--- src/rtl/reaction_round_sequencer.sv ---
// Reaction-time game sequencer: random wait, green light, ms timing of the hit,
// best-of-game tracking and high-score load requests.
module reaction_round_sequencer #(
  parameter int ROUNDS       = 3,
  parameter int SCORE_W      = 13,
  parameter int TICK_DIV     = 50000,
  parameter int DELAY_MIN_MS = 1000,
  parameter int DELAY_RBITS  = 11,
  parameter int TIMEOUT_MS   = 8191,
  parameter int SHOW_MS      = 2000
) (
  input  logic               clk,
  input  logic               i_reset,
  input  logic               i_btn_start,
  input  logic               i_btn_hit,
  input  logic               i_btn_clear,
  input  logic [SCORE_W-1:0] i_hs_value,
  output logic               o_led_green,
  output logic               o_led_red,
  output logic [1:0]         o_disp_sel,
  output logic [SCORE_W-1:0] o_disp_value,
  output logic               o_hs_load,
  output logic [SCORE_W-1:0] o_hs_load_data,
  output logic [1:0]         o_round_idx,
  output logic               o_busy
);
  localparam int MW = SCORE_W + 1;
  localparam int PW = (TICK_DIV > 1) ? $clog2(TICK_DIV) : 1;
  localparam logic [SCORE_W-1:0] TIMEOUT_V = SCORE_W'(TIMEOUT_MS);

  typedef enum logic [2:0] {
    S_IDLE, S_ARM, S_WAIT, S_GO, S_FOUL, S_RESULT, S_NEXT, S_DONE
  } state_t;

  state_t r_state, w_state_next;

  logic [2:0]         r_sync1, r_sync2, r_prev;
  logic [2:0]         w_btn_raw, w_btn_edge;
  logic               w_start_edge, w_hit_edge, w_clear_edge;
  logic [15:0]        r_lfsr;
  logic [PW-1:0]      r_presc;
  logic               w_tick;
  logic [MW-1:0]      r_ms, w_ms_inc, r_delay;
  logic               w_delay_hit, w_go_timeout, w_show_done;
  logic [SCORE_W-1:0] r_best, r_t, w_t_new;
  logic [1:0]         r_round;
  logic               w_state_change, w_hs_load_next;
  logic [1:0]         w_disp_sel_next;
  logic [SCORE_W-1:0] w_disp_value_next;

  // Buttons: two-stage synchroniser, then rising-edge detect against the previous level.
  assign w_btn_raw    = {i_btn_clear, i_btn_hit, i_btn_start};
  assign w_btn_edge   = r_sync2 & ~r_prev;
  assign w_start_edge = w_btn_edge[0];
  assign w_hit_edge   = w_btn_edge[1];
  assign w_clear_edge = w_btn_edge[2];

  always_ff @(posedge clk or posedge i_reset) begin
    if (i_reset) begin
      r_sync1 <= 3'b000;
      r_sync2 <= 3'b000;
      r_prev  <= 3'b000;
    end else begin
      r_sync1 <= w_btn_raw;
      r_sync2 <= r_sync1;
      r_prev  <= r_sync2;
    end
  end

  always_ff @(posedge clk or posedge i_reset) begin
    if (i_reset) r_lfsr <= 16'hACE1;
    else         r_lfsr <= {1'b0, r_lfsr[15:1]} ^ (r_lfsr[0] ? 16'hB400 : 16'h0000);
  end

  // Prescaler and ms counter restart on every state change so each state times from its entry.
  assign w_state_change = (w_state_next != r_state);
  assign w_tick         = (r_presc == PW'(TICK_DIV - 1));
  assign w_ms_inc       = r_ms + MW'(1);

  always_ff @(posedge clk or posedge i_reset) begin
    if (i_reset) begin
      r_presc <= '0;
      r_ms    <= '0;
    end else if (w_state_change) begin
      r_presc <= '0;
      r_ms    <= '0;
    end else begin
      r_presc <= w_tick ? '0 : r_presc + PW'(1);
      if (w_tick && (r_ms != '1)) r_ms <= w_ms_inc;
    end
  end

  assign w_delay_hit  = w_tick && (w_ms_inc >= r_delay);
  assign w_go_timeout = w_tick && (w_ms_inc == MW'(TIMEOUT_MS));
  assign w_show_done  = w_tick && (w_ms_inc >= MW'(SHOW_MS));
  assign w_t_new      = w_go_timeout ? TIMEOUT_V : r_ms[SCORE_W-1:0];

  always_ff @(posedge clk or posedge i_reset) begin
    if (i_reset) r_state <= S_IDLE;
    else         r_state <= w_state_next;
  end

  always_comb begin
    w_state_next = r_state;
    case (r_state)
      S_IDLE:   if (w_start_edge) w_state_next = S_ARM;
      S_ARM:    w_state_next = S_WAIT;
      S_WAIT: begin
        if (w_hit_edge)       w_state_next = S_FOUL;
        else if (w_delay_hit) w_state_next = S_GO;
      end
      S_GO:     if (w_hit_edge || w_go_timeout) w_state_next = S_RESULT;
      S_FOUL:   if (w_show_done) w_state_next = S_NEXT;
      S_RESULT: if (w_show_done) w_state_next = S_NEXT;
      S_NEXT:   w_state_next = (r_round == 2'(ROUNDS - 1)) ? S_DONE : S_ARM;
      S_DONE:   if (w_start_edge) w_state_next = S_ARM;
      default:  w_state_next = S_IDLE;
    endcase
    if (w_clear_edge) w_state_next = S_IDLE;
  end

  always_ff @(posedge clk or posedge i_reset) begin
    if (i_reset) begin
      r_round <= 2'd0;
      r_best  <= '1;
      r_t     <= '0;
      r_delay <= '0;
    end else begin
      if (r_state == S_ARM)
        r_delay <= MW'(DELAY_MIN_MS) + MW'(r_lfsr[DELAY_RBITS-1:0]);
      if (w_state_next == S_ARM && (r_state == S_IDLE || r_state == S_DONE)) begin
        r_round <= 2'd0;
        r_best  <= '1;
      end else if (w_state_next == S_ARM && r_state == S_NEXT) begin
        r_round <= r_round + 2'd1;
      end else if (w_state_next == S_IDLE) begin
        r_round <= 2'd0;
      end
      if (r_state == S_GO && w_state_next == S_RESULT) begin
        r_t <= w_t_new;
        if (w_t_new < r_best) r_best <= w_t_new;
      end
      if (r_state == S_WAIT && w_state_next == S_FOUL) r_t <= TIMEOUT_V;
    end
  end

  // A missed game (best still at timeout or unset) never becomes a high score.
  assign w_hs_load_next = (r_state == S_NEXT) && (w_state_next == S_DONE) &&
                          (r_best < TIMEOUT_V) &&
                          ((i_hs_value == '0) || (r_best < i_hs_value));

  always_comb begin
    w_disp_sel_next   = 2'b01;
    w_disp_value_next = r_best;
    case (r_state)
      S_IDLE: begin
        w_disp_sel_next   = 2'b10;
        w_disp_value_next = i_hs_value;
      end
      S_FOUL: begin
        w_disp_sel_next   = 2'b11;
        w_disp_value_next = TIMEOUT_V;
      end
      S_RESULT: begin
        w_disp_sel_next   = 2'b00;
        w_disp_value_next = r_t;
      end
      default: ;
    endcase
  end

  always_ff @(posedge clk or posedge i_reset) begin
    if (i_reset) begin
      o_led_green    <= 1'b0;
      o_led_red      <= 1'b0;
      o_busy         <= 1'b0;
      o_disp_sel     <= 2'b10;
      o_disp_value   <= '0;
      o_hs_load      <= 1'b0;
      o_hs_load_data <= '0;
    end else begin
      o_led_green  <= (r_state == S_GO);
      o_led_red    <= (r_state == S_FOUL);
      o_busy       <= (r_state != S_IDLE);
      o_disp_sel   <= w_disp_sel_next;
      o_disp_value <= w_disp_value_next;
      o_hs_load    <= w_hs_load_next;
      if (w_hs_load_next) o_hs_load_data <= r_best;
    end
  end

  assign o_round_idx = r_round;

endmodule

--- config.mk ---
export PLATFORM = ihp-sg13g2
export DESIGN_NAME = reaction_round_sequencer
export DESIGN_NICKNAME = d
export VERILOG_FILES = /design/src/rtl/reaction_round_sequencer.sv
export SDC_FILE = /design/constraint.sdc
export NUM_CORES = 1
export LEC_CHECK = 0
export CAP_MARGIN = 10
export CORE_ASPECT_RATIO = 0.6
export CORE_MARGIN = 20
export CORE_UTILIZATION = 38
export CTS_CLUSTER_DIAMETER = 150
export DETAILED_ROUTE_END_ITERATION = 10
export DONT_BUFFER_PORTS = 1
export GPL_ROUTABILITY_DRIVEN = 0
export PLACE_DENSITY = 0.52
export SYNTH_ARGS = -nofsm -noshare
export SYNTH_HDL_FRONTEND = slang
export SYNTH_SLANG_ARGS = --single-unit
--- constraint.sdc ---
create_clock -name clk -period 4 [get_ports clk]
set_input_delay 0.6 -clock clk [delete_from_list [all_inputs] [get_ports clk]]
set_output_delay 0.6 -clock clk [all_outputs]
set_load 0.02 [all_outputs]
==> qor.csv, run 1 <==
stage;metric;value;unit
run_status;status;finished with violations;
run_status;violated checks;max-fanout violations;
cts;Setup Buffers After CTS;0;
pwr;part of the power in registers;50.5;%
pwr;combinational fraction of design power;10.1;%
floorplan;die width;275;um
cts;Clock Latency Late Sink;360;ps
layout;fillers;1893;
grt;initial antenna violation count;0;
routing;Detailed Route WL;26.0;mm
synth;cell taking the most area after synthesis;dfrbpq_1;
cts;post_cts resized;0;
sta;max-fanout violation count;1;
sta;Final Max Tran Viols;0;
critical_path;CP startpoint kind;register;
pwr;Overall Power;4240;uW
synth;Syn Area/Cell;16.9;um2
layout;Ant. Diodes;0;
sta;Tcrit/Tclk final;72.4;%
grt;GR Util All Layers;6.86;%
layout;Reg area;6370;um2
layout;NumNets Final;819;
cts;Root Buffer;buf_8;
grt;largest net degree at the start of global routing;17;
job;MaxCap Viol Count;0;
cts;hold buffers post-CTS;0;
synth;Post-Syn Instances;747;
floorplan;chip height;181;um
sta;worst-margin pin slew;457;ps
min_path;WHS Path Cells;0;
placement;hpwl dp;19.8;mm
sta;clock skew;4.73;ps
critical_path;Buf+Inv Stages, Crit Path;3;
critical_path;Crit-path slowest cell;nand4_1;
min_path;hold endpoint;r_sync2[1]$_DFF_PP0_;
routing;ANT nets after route;0;
sta;Final min period;2900;ps
pwr;clock share of power;39.4;%
pwr;pwr/cell area;303;nW/um2
synth;Post-synth top flop;dfrbpq_1;
floorplan;Initial Util;39.5;%
synth;commonest cells in the netlist;130 x dfrbpq_1, 67 x o21ai_1, 64 x nor2_1;
routing;DRT Pass-1 Iters;4;
critical_path;Max FO, Critical Path;8;
layout;Area growth syn-to-layout;10.8;%
pwr;Peak VDD IR;2.47;mV
cts;maximum buffer depth of the clock tree;3;
routing;vias;5424;
critical_path;CP peak stage delay;430;ps
pwr;Internal Pwr Total;3360;uW
critical_path;Critical R2R Launch;r_ms[5]$_DFFE_PP0P_;
cts;Reg clk slew, reported paths;20;ps
sta;Setup-failing EPs final;0;
pwr;P_leak;1.21;uW
synth;syn nets;765;
cts;Clock Sinks;130;
synth;Synth Register Bits;130;
routing;Via density;6.77;
critical_path;delay-heaviest family, CP;simple AND/OR/NAND/NOR gates;
floorplan;row count;36;
critical_path;WS Path Type;reg2reg;
synth;Synthesis Warnings;1;
critical_path;Cell Chain, Critical Path;nand4_1 -> nor4_2 -> nand4_1 -> nand3_1 -> nand2_2 -> a221oi_1 -> a221oi_1 -> inv_2 -> buf_1 -> buf_1 -> nor3_2;
grt;vias in the first global route;5862;
min_path;hold_sp;r_sync1[1]$_DFF_PP0_;
synth;synth unique cells;35;
critical_path;R2R Setup Slk;1100;ps
pwr;Switch Pwr;881;uW
layout;fraction of final layout cells with drive strength greater than 1;8.36;%
sta;final number of hold-violating endpoints;0;
cts;htree depth;5;
critical_path;reg2reg path depth;11;
floorplan;IO Pins;52;
sta;TNS Setup;0;ps
sta;RSZ-0062 raised after global routing;no;
routing;drt wl/cell;32.4;um
synth;most common cell in the synthesized netlist;dfrbpq_1;
cts;CTS Buf Count;49;
layout;Finished Core Util;43.8;%
synth;post-synth design cell area;12600;um2
grt;overflow left after global routing;0;
routing;DRC;0;
layout;multi-input logic area;5350;um2
floorplan;Die Area;49900;um2
sta;Slew headroom;81.8;%
critical_path;CP endpoint kind;register;
placement;# port buffers;0;
floorplan;CORE AREA;31900;um2
grt;first-pass GRT wire length;39.9;mm
min_path;Hold Crit Class;reg2reg;
routing;initial DRC count;212;
critical_path;WP data arrival;3130;ps
pwr;sw frac;20.8;%
critical_path;Reg2Reg Capture Point;r_ms[1]$_DFFE_PP0P_;
sta;Max Clock Freq;0.345;GHz
synth;ranking of synthesized cells by area;dfrbpq_1 50%, o21ai_1 4.8%, mux2_1 4.2%, nor2_1 3.7%, xnor2_1 3.5%;
cts;CTS tree;done;
floorplan;Tapcells;0;
synth;Synth top area share;50.5;%
critical_path;worst endpoint required time;4240;ps
synth;register area share after synthesis;50.5;%
==> state kept, by name, summed over array words and instances (netlist names), 2 cells and up <==
| signal | count |
|---|---|
| r_presc | 16 |
| r_lfsr | 16 |
| r_sync2 | 3 |
| o_hs_load_data | 13 |
| r_ms | 14 |
| o_round_idx | 2 |
| o_disp_value | 13 |
| r_delay | 12 |
| r_state | 3 |
| r_prev | 3 |
| o_disp_sel | 2 |
| r_t | 13 |
| r_best | 13 |
| r_sync1 | 3 |
==> power groups by stage <==
stage,clock network [uW],logic (uW),registers (uW)
after floorplan,0,376,2120
after global placement,0,410,2150
after detailed placement,0,421,2160
after CTS,1690,424,2140
after global routing,1760,474,2160
final,1670,426,2140
==> how the worst max path moves through the flow <==
stage                        startpoint             endpoint  slack [ps]  cells after the start
floorplan                       i_reset     o_busy$_DFF_PP0_         970                      1
global placement    r_ms[5]$_DFFE_PP0P_  r_ms[9]$_DFFE_PP0P_        1290                     11
detailed placement  r_ms[5]$_DFFE_PP0P_  r_ms[2]$_DFFE_PP0P_        1140                     11
CTS                 r_ms[5]$_DFFE_PP0P_  r_ms[2]$_DFFE_PP0P_        1150                     11
global route        r_ms[5]$_DFFE_PP0P_  r_ms[9]$_DFFE_PP0P_         870                     11
finish              r_ms[5]$_DFFE_PP0P_  r_ms[1]$_DFFE_PP0P_        1100                     11
==> placed cells by master (no fill, tap or decap), types with 7 or more instances in the layout <==
cell / count
nor2_1: 64
nand2b_1: 31
nand2_1: 42
nor2b_1: 18
nor3_2: 11
and2_1: 10
o21ai_1: 67
mux2_1: 29
xor2_1: 17
inv_1: 44
nor3_1: 27
buf_1: 70
dfrbpq_1: 130
or2_1: 12
and4_1: 7
a21oi_1: 32
buf_16: 16
nand3_1: 22
nor4_1: 18
a21o_1: 17
a221oi_1: 19
nand4_1: 11
xnor2_1: 30
buf_8: 33
a22oi_1: 9
==> layout make-up <==
class                           instances  share of cell area (%)
Sequential cell                       130                    45.6
Multi-Input combinational cell        507                    38.3
Clock buffer                           49                    10.8
Timing Repair Buffer                   70                    3.64
Inverter                               43                    1.69
Clock inverter                          2                  0.0779
==> routing by layer <==
layer	routed length (um)	part of all wire [%]	GRT usage [%]	up-vias
Metal3	14400	55	13.8	103
Metal2	11100	43	13.5	2550
Metal4	479	1.8	0	4
Metal5	32	0.12	0	-
Metal1	-	-	-	2767
==> per-stage QoR <==
| stage | hold slack [ps] | cells | area, um2 | worst slack (ps) |
|---|---|---|---|---|
| floorplan | 184 | 747 | 12600 | 970 |
| global placement | 189 | 750 | 12500 | 1290 |
| detailed placement | 190 | 750 | 12500 | 1140 |
| CTS | 195 | 801 | 14000 | 1150 |
| global route | 195 | 801 | 14000 | 870 |
| finish | 191 | 801 | 14000 | 1100 |
==> cell families (layout without fill, tap and decap cells) <==
| group | Yosys count | in the layout | share of synthesized area [%] |
|---|---|---|---|
| buffers and inverters | 110 | 164 | 7.15 |
| AOI/OAI and AO/OA | 145 | 145 | 11.9 |
| and+or+nand+nor | 286 | 286 | 20.9 |
| DFF | 130 | 130 | 50.5 |
| muxes | 29 | 29 | 4.17 |
| xor gates and xnor gates | 47 | 47 | 5.41 |
No activity file was read; power rests on OpenSTA's default activity.
==> inputs of run 2 (changes only) <==
==> constraint.sdc (replaced) <==
create_clock -name clk -period 3 [get_ports clk]
set_input_delay 0.45 -clock clk [delete_from_list [all_inputs] [get_ports clk]]
set_output_delay 0.45 -clock clk [all_outputs]
set_load 0.02 [all_outputs]
==> run 2 against run 1 <==
  * The run still ends with max-fanout violations unresolved
  * Utilization is 0.074 points higher
  * First-iteration DRC count up 11%
  * Flip-flop and latch count unchanged
  * Global-route usage is essentially flat
  * Sequential share of layout area shrank 0.077 points
  * Maximum frequency is 7.4% higher
  * Combinational power is 35% higher
  * Total power increased by 33%
  * Critical path type unchanged
  * Largest power group unchanged
  * Highest routed layer unchanged
==> qor.csv, run 2 (synthesis gave the netlist of run 1 again) <==
stage;metric;value;unit;change
sta;TNS Setup;0;ps;unchanged
pwr;clock share of power;39.4;%;about the same
floorplan;Tapcells;0;;unchanged
cts;maximum buffer depth of the clock tree;3;;unchanged
sta;clock skew;8.24;ps;was 4.73 ps
critical_path;worst endpoint required time;3230;ps;was 4240 ps
run_status;status;finished with violations;;unchanged
cts;hold buffers post-CTS;0;;unchanged
job;MaxCap Viol Count;0;;unchanged
grt;overflow left after global routing;0;;unchanged
pwr;sw frac;20.7;%;was 20.8%
sta;Final Max Tran Viols;0;;unchanged
min_path;WHS Path Cells;0;;unchanged
grt;largest net degree at the start of global routing;17;;unchanged
routing;vias;5428;;was 5424
pwr;pwr/cell area;404;nW/um2;was 303 nW/um2
sta;Tcrit/Tclk final;89.8;%;was 72.4%
min_path;hold endpoint;r_sync1[1]$_DFF_PP0_;;was r_sync2[1]$_DFF_PP0_
grt;vias in the first global route;5727;;was 5862
floorplan;Initial Util;39.5;%;unchanged
placement;# port buffers;0;;unchanged
critical_path;CP endpoint kind;register;;unchanged
cts;Reg clk slew, reported paths;20;ps;about the same
cts;Setup Buffers After CTS;0;;unchanged
critical_path;Critical R2R Launch;r_ms[10]$_DFFE_PP0P_;;was r_ms[5]$_DFFE_PP0P_
cts;Clock Latency Late Sink;370;ps;was 360 ps
floorplan;Die Area;49900;um2;unchanged
grt;GR Util All Layers;6.85;%;was 6.86%
layout;fraction of final layout cells with drive strength greater than 1;8.59;%;was 8.36%
critical_path;WP data arrival;2920;ps;was 3130 ps
layout;Ant. Diodes;0;;unchanged
cts;Root Buffer;buf_8;;unchanged
critical_path;Reg2Reg Capture Point;r_ms[9]$_DFFE_PP0P_;;was r_ms[1]$_DFFE_PP0P_
grt;first-pass GRT wire length;39.7;mm;was 39.9 mm
routing;Detailed Route WL;25.8;mm;was 26.0 mm
cts;CTS tree;done;;unchanged
routing;Via density;6.76;;was 6.77
critical_path;Crit-path slowest cell;nand4_1;;unchanged
routing;drt wl/cell;32.1;um;was 32.4 um
min_path;Hold Crit Class;in2reg;;was reg2reg
critical_path;reg2reg path depth;11;;unchanged
routing;initial DRC count;236;;was 212
routing;DRT Pass-1 Iters;4;;unchanged
critical_path;CP startpoint kind;register;;unchanged
sta;Slew headroom;81.7;%;was 81.8%
critical_path;Cell Chain, Critical Path;nand3_1 -> nor4_2 -> nand4_1 -> nand3_1 -> nand2_2 -> a221oi_1 -> a221oi_1 -> inv_2 -> buf_4 -> buf_1 -> nor3_1;;was nand4_1 -> nor4_2 -> nand4_1 -> nand3_1 -> nand2_2 -> a221oi_1 -> a221oi_1 -> inv_2 -> buf_1 -> buf_1 -> nor3_2
pwr;combinational fraction of design power;10.2;%;was 10.1%
pwr;Internal Pwr Total;4480;uW;was 3360 uW
floorplan;CORE AREA;31900;um2;unchanged
sta;Setup-failing EPs final;0;;unchanged
layout;Area growth syn-to-layout;10.9;%;was 10.8%
pwr;Switch Pwr;1170;uW;was 881 uW
routing;DRC;0;;unchanged
layout;Top Registers;r_lfsr: 16 flops, r_presc: 16 flops, r_ms: 14 flops;;unchanged
floorplan;die width;275;um;unchanged
routing;ANT nets after route;0;;unchanged
pwr;P_leak;1.21;uW;about the same
critical_path;WS Path Type;reg2reg;;unchanged
layout;Finished Core Util;43.8;%;about the same
cts;CTS Buf Count;49;;unchanged
critical_path;CP peak stage delay;430;ps;about the same
layout;NumNets Final;821;;was 819
pwr;Peak VDD IR;10.9;mV;was 2.47 mV
sta;Max Clock Freq;0.371;GHz;was 0.345 GHz
run_status;violated checks;max-fanout violations;;unchanged
cts;post_cts resized;0;;unchanged
layout;most frequent cells in the layout;130 x dfrbpq_1, 70 x buf_1, 67 x o21ai_1, 64 x nor2_1, 44 x inv_1;;unchanged
cts;Clock Sinks;130;;unchanged
sta;Final min period;2700;ps;was 2900 ps
floorplan;chip height;181;um;unchanged
pwr;part of the power in registers;50.5;%;about the same
cts;htree depth;5;;unchanged
grt;initial antenna violation count;0;;unchanged
sta;RSZ-0062 raised after global routing;no;;unchanged
critical_path;Max FO, Critical Path;8;;unchanged
sta;worst-margin pin slew;460;ps;was 457 ps
floorplan;IO Pins;52;;unchanged
placement;hpwl dp;19.6;mm;was 19.8 mm
layout;commonest non-fill, non-tap cell in the layout;dfrbpq_1;;unchanged
sta;max-fanout violation count;1;;unchanged
critical_path;R2R Setup Slk;300;ps;was 1100 ps
sta;final number of hold-violating endpoints;0;;unchanged
min_path;hold_sp;i_btn_hit;;was r_sync1[1]$_DFF_PP0_
floorplan;row count;36;;unchanged
## run 2: cell types whose count changed in the layout (fill, tap and decap cells not counted), sizes merged
cell  previous run  this run
buf            119       121
## run 2: through the flow
stage | instance area, um2 | setup WS [ps] | power, uW | hold WS [ps] | cells
after floorplan | 12600 | 120 | 3330 | 184 | 747
after global placement | 12500 | 519 | 3430 | 189 | 752
after detailed placement | 12500 | 346 | 3450 | 184 | 752
after CTS | 14000 | 317 | 5690 | 87.6 | 803
after global routing | 14000 | 76.9 | 5860 | 73.8 | 803
final | 14000 | 305 | 5660 | 119 | 803
## run 2: critical path: cells and delay by family (launching register included)
kind | cells | cell delay (ps)
AOI/OAI and AO/OA | 2 | 420
buffers and inverters | 3 | 490
DFF | 1 | 340
and+or+nand+nor | 6 | 1330
## run 2: layout make-up
cell class | instances | area, um2
clock buffers | 49 | 1500
clock inverters | 2 | 10.9
fillers | 1875 | 17900
inverters | 43 | 236
multi-input cells | 507 | 5350
flip-flops and latches | 130 | 6370
repair buffers | 72 | 532
## run 2: layer usage
metal	vias to the layer above	track usage, %	wire (um)
Metal1	2774	-	-
Metal2	2538	13.5	11000
Metal3	111	13.8	14200
Metal4	5	0	531
Metal5	-	0	19
## run 2: power by group through the flow
stage / combinational [uW] / sequential [uW] / clock [uW]
after CTS: 576 / 2860 / 2250
final: 574 / 2860 / 2230
after global placement: 556 / 2870 / 0
after global routing: 642 / 2880 / 2330
after detailed placement: 572 / 2880 / 0
after floorplan: 501 / 2830 / 0
## run 2: how the worst max path moves through the flow
stage	startpoint	endpoint	slack [ps]	cells past startpoint
final	r_ms[10]$_DFFE_PP0P_	r_ms[9]$_DFFE_PP0P_	300	11
after global placement	r_ms[10]$_DFFE_PP0P_	r_ms[2]$_DFFE_PP0P_	520	11
after detailed placement	r_ms[4]$_DFFE_PP0P_	r_ms[3]$_DFFE_PP0P_	350	11
after floorplan	i_reset	o_busy$_DFF_PP0_	120	1
after CTS	r_ms[4]$_DFFE_PP0P_	r_ms[9]$_DFFE_PP0P_	320	11
after global routing	r_ms[4]$_DFFE_PP0P_	r_presc[9]$_DFF_PP0_	80	11
